==> config.mk <==
export PLATFORM = asap7
export DESIGN_NAME = ram_phase_ctrl_flat
export DESIGN_NICKNAME = d
export VERILOG_FILES = /design/src/rtl/ram_ctrl_pkg.sv /design/src/rtl/ram_phase_ctrl_if.sv /design/src/rtl/ram_phase_ctrl_dump_reader.sv /design/src/rtl/ram_phase_ctrl.sv /design/src/flat_wrapper.sv
export SDC_FILE = /design/constraint.sdc
export NUM_CORES = 1
export LEC_CHECK = 0
export BUFFER_PORTS_ARGS = -buffer_cell BUFx4_ASAP7_75t_R
export CORE_AREA = 0.5 0.5 16.1 16.3
export CORNER = TC
export DETAILED_ROUTE_END_ITERATION = 10
export DIE_AREA = 0 0 16.6 16.8
export SYNTH_ARGS = -nofsm -noshare
export SYNTH_HDL_FRONTEND = slang
export SYNTH_SLANG_ARGS = --single-unit
export TNS_END_PERCENT = 5
==> constraint.sdc <==
# times in ps, capacitances in fF
create_clock -name clk -period 470 [get_ports clk]
set_input_delay 23.5 -clock clk [delete_from_list [all_inputs] [get_ports clk]]
set_output_delay 23.5 -clock clk [all_outputs]
set_load 1 [all_outputs]
==> src/rtl/ram_ctrl_pkg.sv <==
// Shared constants for the image RAM phase sequencer:
// phase encodings, FSM state codes and default widths.
package ram_ctrl_pkg;

  localparam int ADDR_W_DEF = 16;
  localparam int DATA_W_DEF = 8;

  localparam logic [1:0] PH_LOAD = 2'd0;
  localparam logic [1:0] PH_PROC = 2'd1;
  localparam logic [1:0] PH_DUMP = 2'd2;
  localparam logic [1:0] PH_DONE = 2'd3;

  typedef logic [2:0] state_t;

  localparam state_t S_LOAD       = 3'd0;
  localparam state_t S_LAST_WR    = 3'd1;
  localparam state_t S_PROC_START = 3'd2;
  localparam state_t S_PROC_WAIT  = 3'd3;
  localparam state_t S_DUMP       = 3'd4;
  localparam state_t S_DONE       = 3'd5;

  typedef logic [1:0] rd_state_t;

  localparam rd_state_t R_IDLE = 2'd0;
  localparam rd_state_t R_ADDR = 2'd1;
  localparam rd_state_t R_WAIT = 2'd2;
  localparam rd_state_t R_TX   = 2'd3;

endpackage

==> src/rtl/ram_phase_ctrl_if.sv <==
// Bus bundle between the phase sequencer and the UART,
// processor and image RAM around it.
interface ram_phase_ctrl_if #(
  parameter int ADDR_W = 16,
  parameter int DATA_W = 8
);

  logic              rx_valid;
  logic [DATA_W-1:0] rx_data;
  logic              proc_start;
  logic              proc_done;
  logic [DATA_W-1:0] ram_rdata;
  logic [DATA_W-1:0] tx_data;
  logic              tx_valid;
  logic              tx_ready;
  logic              select;
  logic [ADDR_W-1:0] uart_addr;
  logic [DATA_W-1:0] uart_wdata;
  logic              uart_wr_en;
  logic [1:0]        phase;
  logic              done;

  modport master (
    input  rx_valid,
    input  rx_data,
    input  proc_done,
    input  ram_rdata,
    input  tx_ready,
    output proc_start,
    output tx_data,
    output tx_valid,
    output select,
    output uart_addr,
    output uart_wdata,
    output uart_wr_en,
    output phase,
    output done
  );

  modport slave (
    output rx_valid,
    output rx_data,
    output proc_done,
    output ram_rdata,
    output tx_ready,
    input  proc_start,
    input  tx_data,
    input  tx_valid,
    input  select,
    input  uart_addr,
    input  uart_wdata,
    input  uart_wr_en,
    input  phase,
    input  done
  );

endinterface

==> src/rtl/ram_phase_ctrl_dump_reader.sv <==
// Readback loop: present address, wait for the registered
// RAM, then offer the byte to the transmitter until taken.
module dump_reader
  import ram_ctrl_pkg::*;
#(
  parameter int              ADDR_W = ADDR_W_DEF,
  parameter int              DATA_W = DATA_W_DEF,
  parameter logic [ADDR_W-1:0] LAST = '1
) (
  input  logic              clk,
  input  logic              rst_n,
  input  logic              start,
  input  logic [DATA_W-1:0] rdata,
  input  logic              tx_ready,
  output logic              tx_valid,
  output logic [DATA_W-1:0] tx_data,
  output logic              step,
  output logic              finished
);

  rd_state_t         st;
  logic [ADDR_W-1:0] cnt;
  logic              fire;
  logic              at_last;

  assign fire     = (st == R_TX) & tx_ready;
  assign at_last  = (cnt == LAST);
  assign step     = fire & ~at_last;
  assign finished = fire & at_last;

  always_ff @(posedge clk or negedge rst_n) begin
    if (!rst_n) begin
      st       <= R_IDLE;
      cnt      <= '0;
      tx_valid <= 1'b0;
      tx_data  <= '0;
    end else begin
      unique case (1'b1)
        (st == R_IDLE): begin
          if (start) begin
            cnt <= '0;
            st  <= R_ADDR;
          end
        end
        (st == R_ADDR): begin
          st <= R_WAIT;
        end
        (st == R_WAIT): begin
          tx_data  <= rdata;
          tx_valid <= 1'b1;
          st       <= R_TX;
        end
        (st == R_TX): begin
          if (tx_ready) begin
            tx_valid <= 1'b0;
            // counter parks on LAST instead of wrapping
            if (at_last) begin
              st <= R_IDLE;
            end else begin
              cnt <= cnt + ADDR_W'(1);
              st  <= R_ADDR;
            end
          end
        end
        default: st <= R_IDLE;
      endcase
    end
  end

endmodule

==> src/rtl/ram_phase_ctrl.sv <==
// Frame sequencer: UART load into RAM, processor handoff,
// then UART readback of the processed image.
module ram_phase_ctrl
  import ram_ctrl_pkg::*;
#(
  parameter int                ADDR_W   = ADDR_W_DEF,
  parameter int                DATA_W   = DATA_W_DEF,
  parameter logic [ADDR_W-1:0] IN_LAST  = 16'hFFFF,
  parameter logic [ADDR_W-1:0] OUT_LAST = 16'h3FFF
) (
  input  logic             clk,
  input  logic             rst_n,
  ram_phase_ctrl_if.master bus
);

  state_t            st;
  logic [ADDR_W-1:0] load_cnt;
  logic              rx_take;
  logic              rd_start;
  logic              rd_step;
  logic              rd_fin;

  assign rx_take  = bus.rx_valid
                  & ((st == S_LOAD) | (st == S_DONE));
  assign rd_start = (st == S_PROC_WAIT) & bus.proc_done;

  dump_reader #(
    .ADDR_W (ADDR_W),
    .DATA_W (DATA_W),
    .LAST   (OUT_LAST)
  ) u_rd (
    .clk      (clk),
    .rst_n    (rst_n),
    .start    (rd_start),
    .rdata    (bus.ram_rdata),
    .tx_ready (bus.tx_ready),
    .tx_valid (bus.tx_valid),
    .tx_data  (bus.tx_data),
    .step     (rd_step),
    .finished (rd_fin)
  );

  always_ff @(posedge clk or negedge rst_n) begin
    if (!rst_n) begin
      st             <= S_LOAD;
      load_cnt       <= '0;
      bus.select     <= 1'b0;
      bus.uart_wr_en <= 1'b0;
      bus.uart_addr  <= '0;
      bus.uart_wdata <= '0;
      bus.proc_start <= 1'b0;
      bus.phase      <= PH_LOAD;
      bus.done       <= 1'b0;
    end else begin
      bus.uart_wr_en <= 1'b0;
      bus.proc_start <= 1'b0;
      unique case (1'b1)
        rx_take: begin
          bus.uart_wr_en <= 1'b1;
          bus.uart_addr  <= load_cnt;
          bus.uart_wdata <= bus.rx_data;
          bus.done       <= 1'b0;
          bus.phase      <= PH_LOAD;
          if (load_cnt == IN_LAST) begin
            load_cnt <= '0;
            st       <= S_LAST_WR;
          end else begin
            load_cnt <= load_cnt + ADDR_W'(1);
            st       <= S_LOAD;
          end
        end
        // select flips only once the last write is done
        (st == S_LAST_WR): begin
          bus.select     <= 1'b1;
          bus.proc_start <= 1'b1;
          bus.phase      <= PH_PROC;
          st             <= S_PROC_START;
        end
        (st == S_PROC_START): begin
          st <= S_PROC_WAIT;
        end
        rd_start: begin
          bus.select    <= 1'b0;
          bus.uart_addr <= '0;
          bus.phase     <= PH_DUMP;
          st            <= S_DUMP;
        end
        rd_step: begin
          bus.uart_addr <= bus.uart_addr + ADDR_W'(1);
        end
        rd_fin: begin
          bus.done  <= 1'b1;
          bus.phase <= PH_DONE;
          st        <= S_DONE;
        end
        default: ;
      endcase
    end
  end

endmodule

==> src/flat_wrapper.sv <==
// flat-port wrapper written by rule: the top's interface ports become plain ports
module ram_phase_ctrl_flat import ram_ctrl_pkg::*;
#(
  parameter int                ADDR_W   = ADDR_W_DEF,
  parameter int                DATA_W   = DATA_W_DEF,
  parameter logic [ADDR_W-1:0] IN_LAST  = 16'hFFFF,
  parameter logic [ADDR_W-1:0] OUT_LAST = 16'h3FFF
)
  (clk, rst_n, bus_rx_valid, bus_rx_data, bus_proc_done, bus_ram_rdata, bus_tx_ready, bus_proc_start, bus_tx_data, bus_tx_valid, bus_select, bus_uart_addr, bus_uart_wdata, bus_uart_wr_en, bus_phase, bus_done);
  ram_phase_ctrl_if #(.ADDR_W(ADDR_W), .DATA_W(DATA_W)) bus_i ();
  input  logic clk;
  input  logic rst_n;
  input wire logic [$bits(bus_i.rx_valid)-1:0] bus_rx_valid;
  input wire logic [$bits(bus_i.rx_data)-1:0] bus_rx_data;
  input wire logic [$bits(bus_i.proc_done)-1:0] bus_proc_done;
  input wire logic [$bits(bus_i.ram_rdata)-1:0] bus_ram_rdata;
  input wire logic [$bits(bus_i.tx_ready)-1:0] bus_tx_ready;
  output wire logic [$bits(bus_i.proc_start)-1:0] bus_proc_start;
  output wire logic [$bits(bus_i.tx_data)-1:0] bus_tx_data;
  output wire logic [$bits(bus_i.tx_valid)-1:0] bus_tx_valid;
  output wire logic [$bits(bus_i.select)-1:0] bus_select;
  output wire logic [$bits(bus_i.uart_addr)-1:0] bus_uart_addr;
  output wire logic [$bits(bus_i.uart_wdata)-1:0] bus_uart_wdata;
  output wire logic [$bits(bus_i.uart_wr_en)-1:0] bus_uart_wr_en;
  output wire logic [$bits(bus_i.phase)-1:0] bus_phase;
  output wire logic [$bits(bus_i.done)-1:0] bus_done;
  assign bus_i.rx_valid = bus_rx_valid;
  assign bus_i.rx_data = bus_rx_data;
  assign bus_i.proc_done = bus_proc_done;
  assign bus_i.ram_rdata = bus_ram_rdata;
  assign bus_i.tx_ready = bus_tx_ready;
  assign bus_proc_start = bus_i.proc_start;
  assign bus_tx_data = bus_i.tx_data;
  assign bus_tx_valid = bus_i.tx_valid;
  assign bus_select = bus_i.select;
  assign bus_uart_addr = bus_i.uart_addr;
  assign bus_uart_wdata = bus_i.uart_wdata;
  assign bus_uart_wr_en = bus_i.uart_wr_en;
  assign bus_phase = bus_i.phase;
  assign bus_done = bus_i.done;
  ram_phase_ctrl #(.ADDR_W(ADDR_W), .DATA_W(DATA_W), .IN_LAST(IN_LAST), .OUT_LAST(OUT_LAST)) u_core (.clk(clk), .rst_n(rst_n), .bus(bus_i));
endmodule
Yosys cells after proc, flatten, opt, wreduce, memory -nomap -nowiden. Cells that the tools add are included.

Input port bits: 21. Word-level logic and storage cells: 66. Flip-flop bits (word level): 76. Output and inout port bits: 39.

Equal/unequal tests: 12. Multiplexer cells: 19. Add/sub/neg operators: 3. Bitwise operators: 7. Reductions and logical operators: 12.

Operator list (count): $mux 16 (4); $add 16x1->16 const B (3); $pmux 16 s3 (1); $pmux 16 s2 (1); $eq 16x14->1 const B (1); $eq 16x16->1 const B (1); $pmux 2 s4 (2); $pmux 3 s5 (1); $reduce_bool 2->1 (4); $eq 3x2->1 const B (2); $pmux 1 s2 (3); $and 1x1->1 (5); $mux 1 (5); $reduce_bool 5->1 (1); $eq 2x2->1 const B (2); $mux 2 (2); $ne 2x2->1 const B (2); $reduce_and 2->1 (2); $reduce_and 4->1 (1); $reduce_bool 4->1 (1); $eq 3x1->1 const B (1); $eq 3x3->1 const B (1); $logic_not 3->1 (1); $reduce_bool 3->1 (1); other kinds (5) (5).

Depth between registers and ports, before layout. Gate-level depths: netlist of the first run.

Depth in word-level cells: 4. Mapped depth: 7. Mapped depth without buffers: 6.

Cells and area by module. From an unflattened synthesis of the first run, not the netlist that was laid out.

Cell total of the unflattened synthesis: 402. Area total of the unflattened synthesis: 58.568 µm².

Modules (own cells, without submodules): ram_phase_ctrl (cells an instance 252, times used 1, sequential area each 18.575 µm², area an instance 37.266 µm²); dump_reader (cells an instance 150, times used 1, sequential area each 10.235 µm², area an instance 21.301 µm²).

Least setup slack after synthesis of the first run. Ideal clock, no wire load.

Path type: register -> register. From: register u_core.st[2]. To: register u_core.load_cnt[13]. Library setup time: 18.9 ps. Stages on the path, launching flop included: 7. Period minus slack after synthesis: 326.2 ps. Slack: 143.8 ps. Arrival: 307.3 ps. Path through: DFFASRHQNx1 -> XOR2x2 -> OR5x1 -> BUFx2 -> OR4x1 -> OR4x1 -> XOR2x2.

Longest elaborated chain between the ends: 3. Elaborated cells between the ends (all ways): 4.

RTL lines: start, declared (RTL line ram_phase_ctrl.sv:16) `state_t st;`; start signal, assigned (RTL line ram_phase_ctrl.sv:45) `st <= S_LOAD;`; start signal, assigned (RTL line ram_phase_ctrl.sv:66) `st <= S_LAST_WR;`; start signal, assigned (RTL line ram_phase_ctrl.sv:69) `st <= S_LOAD;`; $eq 3x3->1 or $logic_not 3->1 (tied branches) (RTL line ram_phase_ctrl.sv:24) `& ((st == S_LOAD) | (st == S_DONE));`; $or 1x1->1 * (RTL line ram_phase_ctrl.sv:24); $and 1x1->1 * (RTL line ram_phase_ctrl.sv:24); end signal, assigned (RTL line ram_phase_ctrl.sv:68) `load_cnt <= load_cnt + ADDR_W'(1);`; end, declared (RTL line ram_phase_ctrl.sv:17) `logic [ADDR_W-1:0] load_cnt;`.

Mark *: on every way between the ends. The rest lies on a longest branch, timed or not. A chain may end at the register's enable or synchronous reset.

Final worst setup path of the first run.
From: register u_core.u_rd.cnt[14]. To: register, netlist name u_core.bus.uart_addr[3].

Longest elaborated chain between the ends: 4. Elaborated cells between the ends (all ways): 5.

RTL lines: start, declared (RTL line ram_phase_ctrl_dump_reader.sv:22) `logic [ADDR_W-1:0] cnt;`; start signal, assigned (RTL line ram_phase_ctrl_dump_reader.sv:60) `cnt <= cnt + ADDR_W'(1);`; $eq 16x14->1 * (RTL line ram_phase_ctrl_dump_reader.sv:27) `assign at_last = (cnt == LAST);`; $not 1->1 * (RTL line ram_phase_ctrl_dump_reader.sv:28) `assign step = fire & ~at_last;`; $and 1x1->1 * (RTL line ram_phase_ctrl_dump_reader.sv:28); $pmux 16 s3 or $reduce_bool 3->1 (tied branches).

Marked as above.

==> impl_metrics.yaml, run 1 <==
finish:
  syn2layout_area_growth_pct: 25.65
  insertedDiodeCount: 0
  nNetsFinal: 590
  drive_gt1_share_pct: 31.59
power:
  leakagePower_nw: 52.69
  power_uw: 788.7
  peakVddDrop_uv: 2959
  power_density_nw_per_um2: 10520
sta:
  relSlewSlack_pct: 35.25
  fin_tns_setup_ps: 0
  rsz0062_at_grt: "false"
  max_slew.worst_pin.slew_ps: 207.2
  finalClockSkew_ps: 3.861
  drv_slew: 0
  hold_viol: 0
  post-route-period-util_pct: 80.72
  period_minus_slack_ps: 379.4
  setup_viol: 0
  fmax_ghz: 2.636
setup_path:
  cp_cell_sequence: "NAND2x1 -> OR5x1 -> OAI21x1 -> BUFx6f -> AND2x2 -> AO221x1"
  path_delay_family: "simple AND/OR/NAND/NOR gates"
  cp_slowest_cell: "DFFASRHQNx1"
  cp-end-kind: "flop"
  required_ps: 517
  start_kind: "flop"
  critPathBufInv: 1
  arrival_ps: 426
  max_stage_delay_ps: 81
  cp_max_fo: 15
  crit_type: "flop to flop"
routing:
  wire_per_inst_um: 1.774
  via_per_inst: 6.382
  num_vias: 4397
  ant_nets: 0
  drtIter0Drc: 87
  drt_wl_total_um: 1222
  drt-pass1-iter-count: 4
  drc: 0
synthesis:
  synth_compound_area_share_pct: 19.81
  syn_inst: 410
  seq_area_frac_synth_pct: 48.28
  ys_seq_elements: 76
  yosysUniqueCellTypes: 33
  synth_simple_gate_area_share_pct: 20.79
  synth.yosys.warnings: 1
  dominantRegCellSynth: "DFFASRHQNx1"
  syn_area_um2: 59.68
  synthAdderAreaFrac_pct: 0
  synth_top_cell_area_share_pct: 48.28
  yosys.area.top_type: "DFFASRHQNx1"
  synth-xor-area-share_pct: 4.031
  avgSynthCellArea_um2: 0.1456
  ys_top_cells_by_count: "DFFASRHQNx1 (76), INVx1 (65), OR3x1 (30)"
  synthTopCellsByArea: "DFFASRHQNx1 (48%), INVx1 (4.8%), OR3x1 (4.4%)"
  async_reset_ff_share_pct: 100.0
  yosysMostFrequentCell: "DFFASRHQNx1"
  synth_comb_area_leader: "simple AND/OR/NAND/NOR gates"
clocking:
  h-tree-depth: 3
  cts_hold_buf: 24
  cts_tree: "built"
  clk_pin_slew_ps: 23
  cts_buffer_depth: 2
  postCtsSetupBuffers: 0
  cts_root_buf: "BUFx4"
  cts.sinks: 76
  cts_inserted_buffers: 9
  ctsResizeCount: 0
  clock_latency_ps: 65
placed_design:
  gp_congestion: 0.5522
  io_buffers: 59
  dp_hpwl_um: 881.2
global_routing:
  grt_pass1_wl_um: 1975
  grt_pass1_vias: 3961
  grt.overflow.total: 0
  grt.total_usage_pct: 5.503
  grt_start_max_net_pins: 77
die:
  core_um2: 243.5
  initial_core_util_pct: 24.50
  fp-row-count: 58
  die_y_um: 16.80
  die-area_um2: 278.9
  die_x_um: 16.60
  ioPinCount: 60
status:
  outcome: "finished, final reports clean"
run:
  maxCapViolations: 0
worst_hold_path:
  hold_class: "input pin to async pin"
[cell type report]
class / count / area (µm²)
fill: 1128 / 168.6
sequential: 76 / 28.81
multi-input combinational: 252 / 26.64
timing repair buffer: 89 / 8.325
tap: 116 / 3.383
tie: 76 / 3.324
inverter: 65 / 2.843
clock buffer: 14 / 1.589
clock inverter: 1 / 0.07290
[cells in the final DEF, fill, tap and decap left out, types with 3 or more instances in the layout]
cell / netlist / final
AND2x2: 23 / 23
AND3x1: 5 / 5
AND4x1: 5 / 5
AO21x1: 27 / 27
AO221x1: 12 / 12
AO22x1: 5 / 5
AOI21x1: 6 / 6
AOI22x1: 5 / 5
BUFx2: 10 / 28
BUFx3: 4 / 3
BUFx4: 0 / 68
BUFx8: 0 / 3
DFFASRHQNx1: 76 / 76
INVx1: 65 / 65
NAND2x1: 13 / 13
NOR2x1: 18 / 18
OA211x2: 8 / 8
OA21x2: 16 / 16
OAI21x1: 20 / 20
OR2x2: 12 / 12
OR3x1: 30 / 30
OR4x1: 14 / 14
OR5x1: 8 / 8
TIEHIx1: 1 / 76
XNOR2x2: 10 / 10
XOR2x2: 5 / 5
[layer usage]
| layer | wire length [µm] | vias up | global-route usage, % |
|---|---|---|---|
| M4 | 90 | 46 | 1.921 |
| M1 | - | 1651 | - |
| M6 | 0 | 0 | 0 |
| M3 | 598 | 200 | 10.55 |
| M5 | 31 | 0 | 1.544 |
| M7 | 0 | - | 0 |
| M2 | 501 | 2500 | 12.99 |
[report_power, final]
group	internal, mW	total, mW	switching [mW]
sequential	0.248	0.313	0.0651
clock	0.0606	0.125	0.0640
combinational	0.188	0.351	0.163
[worst paths after layout]
check                               startpoint                      end  slack [ps]  cells after the start
max in group asynchronous                rst_n       u_core.u_rd.cnt[5]         407                      2
max                        u_core.u_rd.cnt[14]  u_core.bus.uart_addr[3]          91                      6
min reg2reg                 u_core.u_rd.cnt[9]       u_core.u_rd.cnt[9]          57                      1
max reg2reg                u_core.u_rd.cnt[14]  u_core.bus.uart_addr[3]          91                      6
min in group clk                  bus_tx_ready     u_core.u_rd.tx_valid          10                      4
min                                      rst_n    u_core.bus.uart_wr_en           1                      2
[registers in the layout, summed over array words and instances (netlist names)]
signal	flops
u_core.load_cnt	16
u_core.bus.uart_addr	16
u_core.st	3
u_core.bus.phase	2
u_core.u_rd.cnt	16
u_core.u_rd.tx_data	8
u_core.bus.done	1
u_core.bus.proc_start	1
u_core.u_rd.tx_valid	1
u_core.bus.uart_wr_en	1
u_core.bus.uart_wdata	8
u_core.u_rd.st	2
u_core.bus.select	1
[cell families (layout without fill, tap and decap cells)]
logic type / after synthesis / count (layout)
xor+xnor: 15 / 15
buf+inv: 81 / 169
other cells: 1 / 76
simple gates: 133 / 133
flops: 76 / 76
compound gates: 104 / 104
[worst register-to-register path, stage by stage (launching register included)]
cell and delay, ps:
DFFASRHQNx1 81, NAND2x1 18, OR5x1 74, OAI21x1 79, BUFx6f 44, AND2x2 35
AO221x1 32
[per-stage QoR]
step	instances	utilization (%)	setup WS [ps]	hold slack [ps]	cell area (µm²)
after global routing	689	30.79	75.59	7.590	74.98
after floorplan	485	-	143.8	2.337	62.96
after detailed placement	648	29.33	95.20	55.91	71.43
final	689	30.79	90.62	1.139	74.98
after global placement	648	29.33	101.6	55.68	71.43
after CTS	687	30.73	92.00	0.01877	74.84
No activity file was read; power rests on OpenSTA's default activity.
==> inputs of run 2 (changes only) <==
- clock period: 470 -> 345 ps (I/O delays scaled with it)
==> run 2 against run 1 <==
Net effect:
- the flow now finishes with violations (hold timing)
- clock skew grew 0.37 ps
- wire length is 2.5% higher
- sequential cell count did not move
- via count up 1.8%
- non-clock buffer count increased by 20
- setup slack lost 72 ps
- combinational power grew 49%
- critical endpoint is now u_core.bus.uart_addr[2]
- largest power group unchanged
==> impl_metrics.yaml, run 2 (synthesis results as in run 1) <==
setup_path:
  cp_max_fo: 14
  r2r_cells: 6
  cp-end-kind: "flop"
  start_kind: "flop"
  arrival_ps: 373
  rr_startpoint: "u_core.u_rd.cnt[7]"
  crit_type: "flop to flop"
  r2r_end: "u_core.bus.uart_addr[2]"
  required_ps: 392
  r2r_slack_ps: 19
global_routing:
  grt.overflow.total: 0
  grt.total_usage_pct: 5.580
  grt_pass1_wl_um: 1985
  grt_start_max_net_pins: 77
  grt_pass1_vias: 3943
die:
  die_x_um: 16.60
  initial_core_util_pct: 24.50
  fp-row-count: 58
  core_um2: 243.5
  die_y_um: 16.80
  die-area_um2: 278.9
  ioPinCount: 60
clocking:
  ctsResizeCount: 0
  h-tree-depth: 3
  cts_inserted_buffers: 9
  clk_pin_slew_ps: 25
  clock_latency_ps: 65
  cts.sinks: 76
  cts_buffer_depth: 2
  cts_root_buf: "BUFx4"
  cts_tree: "built"
  cts_hold_buf: 26
  postCtsSetupBuffers: 0
sta:
  holdWs_ps: -3.037
  setup_slack_ps: 18.94
  fmax_ghz: 3.067
  period_minus_slack_ps: 326.1
  drv_slew: 0
  fin_tns_setup_ps: 0
  finalClockSkew_ps: 4.233
  relSlewSlack_pct: 39.36
  max_slew.worst_pin.slew_ps: 194.0
  rsz0062_at_grt: "false"
  setup_viol: 0
  hold_viol: 5
  post-route-period-util_pct: 94.51
status:
  outcome: "finished with violations"
  violations: "hold timing"
power:
  power_density_nw_per_um2: 14560
  leakagePower_nw: 56.06
  peakVddDrop_uv: 3996
  power_mw: 1.120
routing:
  drt_wl_total_um: 1252
  drtIter0Drc: 75
  drt-pass1-iter-count: 4
  drc: 0
  ant_nets: 0
  via_per_inst: 6.301
  wire_per_inst_um: 1.763
  num_vias: 4474
finish:
  final_cell_mix: "DFFASRHQNx1 (76), TIEHIx1 (76), BUFx4 (68)"
  instances_no_fill: 710
  fin_util_pct: 31.57
  syn2layout_area_growth_pct: 28.85
  postLayoutCellArea_um2: 76.89
  reg.largest.list: "u_core.bus.uart_addr (16), u_core.load_cnt (16), u_core.u_rd.cnt (16)"
  nNetsFinal: 610
  insertedDiodeCount: 0
  drive_gt1_share_pct: 34.01
placed_design:
  dpl_cell_area_um2: 73.03
  dp.cells: 667
  io_buffers: 59
  dp_hpwl_um: 897.1
  gp_congestion: 0.5477
  dp_slack_ps: 23.94
run:
  maxCapViolations: 0
worst_hold_path:
  hold_class: "input pin to async pin"
==> run 2: changes by cell type in the layout (fill, tap and decap cells not counted) <==
cell	delta
BUFx3	+20
INVx3	-1
INVx4	+2
BUFx6f	-1
BUFx10	+1
==> run 2: worst max-delay path by stage <==
stage | start | endpoint
6_report | u_core.u_rd.cnt[7] | u_core.bus.uart_addr[2]
4_1_cts | u_core.u_rd.cnt[7] | u_core.bus.uart_addr[9]
5_1_grt | u_core.u_rd.cnt[7] | u_core.u_rd.cnt[10]
3_3_place_gp | u_core.u_rd.cnt[7] | u_core.u_rd.cnt[10]
3_5_place_dp | u_core.u_rd.cnt[7] | u_core.u_rd.cnt[10]
2_1_floorplan | u_core.st[2] | u_core.load_cnt[13]
==> run 2: routing by layer <==
| layer | track usage [%] | wire length, µm | vias up |
|---|---|---|---|
| M7 | 0 | 0 | - |
| M6 | 0 | 1 | 0 |
| M5 | 1.457 | 30 | 2 |
| M4 | 1.935 | 93 | 43 |
| M3 | 10.81 | 615 | 221 |
| M2 | 13.15 | 511 | 2516 |
| M1 | - | - | 1692 |
==> run 2: final cells by class <==
cell class	instances	area, µm²
Sequential cell	76	28.81
Clock buffer	14	1.720
Multi-Input combinational cell	252	26.64
Fill cell	1157	166.6
Clock inverter	2	0.1750
Tap cell	116	3.383
Tie cell	76	3.324
Timing Repair Buffer	109	10.00
Inverter	65	2.843
==> run 2: power breakdown <==
| part | switching [mW] | internal, mW |
|---|---|---|
| Sequential | 0.0719 | 0.338 |
| Combinational | 0.244 | 0.278 |
| Clock | 0.0938 | 0.0934 |
| Total | 0.410 | 0.709 |
==> run 2: worst max-delay path: stages (launching register included) <==
cell and delay [ps]:
DFFASRHQNx1 65, OR5x1 60, OR3x1 52, OAI21x1 22
BUFx3 36, AND3x4 39, AO221x1 30
==> inputs of run 3 (changes only) <==
- ABC_CLOCK_PERIOD_IN_PS: default -> 345
- PLACE_DENSITY_LB_ADDON: default -> 0.12
==> run 3 against run 2 <==
Net effect:
- clock-buffer cell count shrank 2
- via count grew 0.67%
- the flow now finishes without violations
- final area hardly changed
- sequential power shrank 1%
- critical path depth did not move
- combinational power is 2% higher
- wire length grew 9.5%
- clock skew is 0.74 ps higher
- clock power down 9%
==> impl_metrics.yaml, run 3 (synthesis results as in run 1) <==
status:
  outcome: "finished, final reports clean"
routing:
  num_vias: 4504
  wire_per_inst_um: 1.928
  drt_wl_total_um: 1371
  drtIter0Drc: 102
  via_per_inst: 6.335
  drc: 0
  ant_nets: 0
  drt-pass1-iter-count: 3
die:
  die_x_um: 16.60
  initial_core_util_pct: 24.50
  ioPinCount: 60
  die_y_um: 16.80
  die-area_um2: 278.9
  core_um2: 243.5
  fp-row-count: 58
clocking:
  cts_tree: "built"
  postCtsSetupBuffers: 0
  clk_pin_slew_ps: 26
  cts.sinks: 76
  clock_latency_ps: 66
  cts_inserted_buffers: 9
  cts_buffer_depth: 2
  h-tree-depth: 3
  cts_root_buf: "BUFx4"
setup_path:
  cp-end-kind: "flop"
  required_ps: 405
  cp_slowest_cell: "DFFASRHQNx1"
  max_stage_delay_ps: 72
  cp_max_fo: 12
  r2r_cells: 6
  cp_cell_sequence: "OR5x1 -> OR3x1 -> BUFx3 -> OR4x1 -> OA211x2 -> AO21x1"
  arrival_ps: 386
  critPathBufInv: 1
  path_delay_family: "simple AND/OR/NAND/NOR gates"
  r2r_slack_ps: 19
  start_kind: "flop"
  r2r_end: "u_core.u_rd.cnt[15]"
  rr_startpoint: "u_core.u_rd.cnt[7]"
  crit_type: "flop to flop"
placed_design:
  io_buffers: 59
  dp_hpwl_um: 985.7
  gp_congestion: 0.5611
  dp_slack_ps: 25.13
finish:
  insertedDiodeCount: 0
  drive_gt1_share_pct: 34.12
  reg.largest.list: "u_core.bus.uart_addr (16), u_core.load_cnt (16), u_core.u_rd.cnt (16)"
  syn2layout_area_growth_pct: 28.78
  nNetsFinal: 611
  final_cell_mix: "DFFASRHQNx1 (76), TIEHIx1 (76), BUFx4 (68)"
worst_hold_path:
  whs_path_depth: 3
  hold_class: "input pin to flop"
  min_from: "bus_proc_done"
  min_to: "u_core.bus.select"
sta:
  drv_slew: 0
  setup_slack_ps: 19.45
  hold_viol: 0
  max_slew.worst_pin.slew_ps: 200.9
  rsz0062_at_grt: "false"
  post-route-period-util_pct: 94.36
  period_minus_slack_ps: 325.5
  fin_tns_setup_ps: 0
  holdWs_ps: 7.227
  fmax_ghz: 3.072
  relSlewSlack_pct: 37.23
  setup_viol: 0
  finalClockSkew_ps: 4.976
global_routing:
  grt_start_max_net_pins: 77
  grt.overflow.total: 0
  grt_pass1_vias: 4223
  grt_pass1_wl_um: 2139
  grt.total_usage_pct: 6.062
power:
  power_mw: 1.112
  peakVddDrop_uv: 3642
  leakagePower_nw: 55.89
  power_density_nw_per_um2: 14470
run:
  maxCapViolations: 0
run 3: report_power, final:
group	leakage (nW)	switching (mW)	internal [mW]
clock	2.00	0.0997	0.0713
sequential	12.4	0.0680	0.338
combinational	41.5	0.254	0.282
run 3: per-layer routing:
| layer | track usage (%) | wire length (µm) |
|---|---|---|
| M5 | 1.530 | 32 |
| M2 | 13.00 | 559 |
| M6 | 0 | 0 |
| M7 | 0 | 0 |
| M3 | 12.95 | 716 |
| M4 | 1.962 | 63 |
run 3: per-stage QoR:
step | cells | cell area (µm²) | util (%)
6_report | 711 | 76.85 | 31.56
5_1_grt | 711 | 76.85 | 31.56
4_1_cts | 710 | 76.78 | 31.53
3_5_place_dp | 667 | 73.15 | 30.03
3_3_place_gp | 667 | 73.15 | 30.03
2_1_floorplan | 485 | 62.96 | -
run 3: area by class of cell:
cell class	instances	area (µm²)
clock buffers	12	1.268
clock inverters	4	0.3937
fillers	1192	166.7
inverters	65	2.843
multi-input cells	252	26.64
flip-flops and latches	76	28.81
well taps	116	3.383
tie cells	76	3.324
repair buffers	110	10.19
run 3: worst max-delay path by stage:
stage                                  start             endpoint  slack, ps  cells past startpoint
after global routing      u_core.u_rd.cnt[7]  u_core.u_rd.cnt[15]         14                      6
after global placement    u_core.u_rd.cnt[7]  u_core.u_rd.cnt[15]         29                      6
after floorplan                 u_core.st[2]  u_core.load_cnt[13]         19                      6
after detailed placement  u_core.u_rd.cnt[7]  u_core.u_rd.cnt[15]         25                      6
after CTS                 u_core.u_rd.cnt[7]  u_core.u_rd.cnt[15]         21                      6
final                     u_core.u_rd.cnt[7]  u_core.u_rd.cnt[15]         19                      6
run 3: what timing repair did:
action	4_1_cts	5_1_grt
resized for setup	0	0
hold buffers	27	1
endpoints found under the hold margin	95	1
run 3: worst register-to-register path, stage delays in order (launching register included):
cell	delay [ps]
DFFASRHQNx1	72
OR5x1	63
OR3x1	42
BUFx3	33
OR4x1	52
OA211x2	37
AO21x1	23
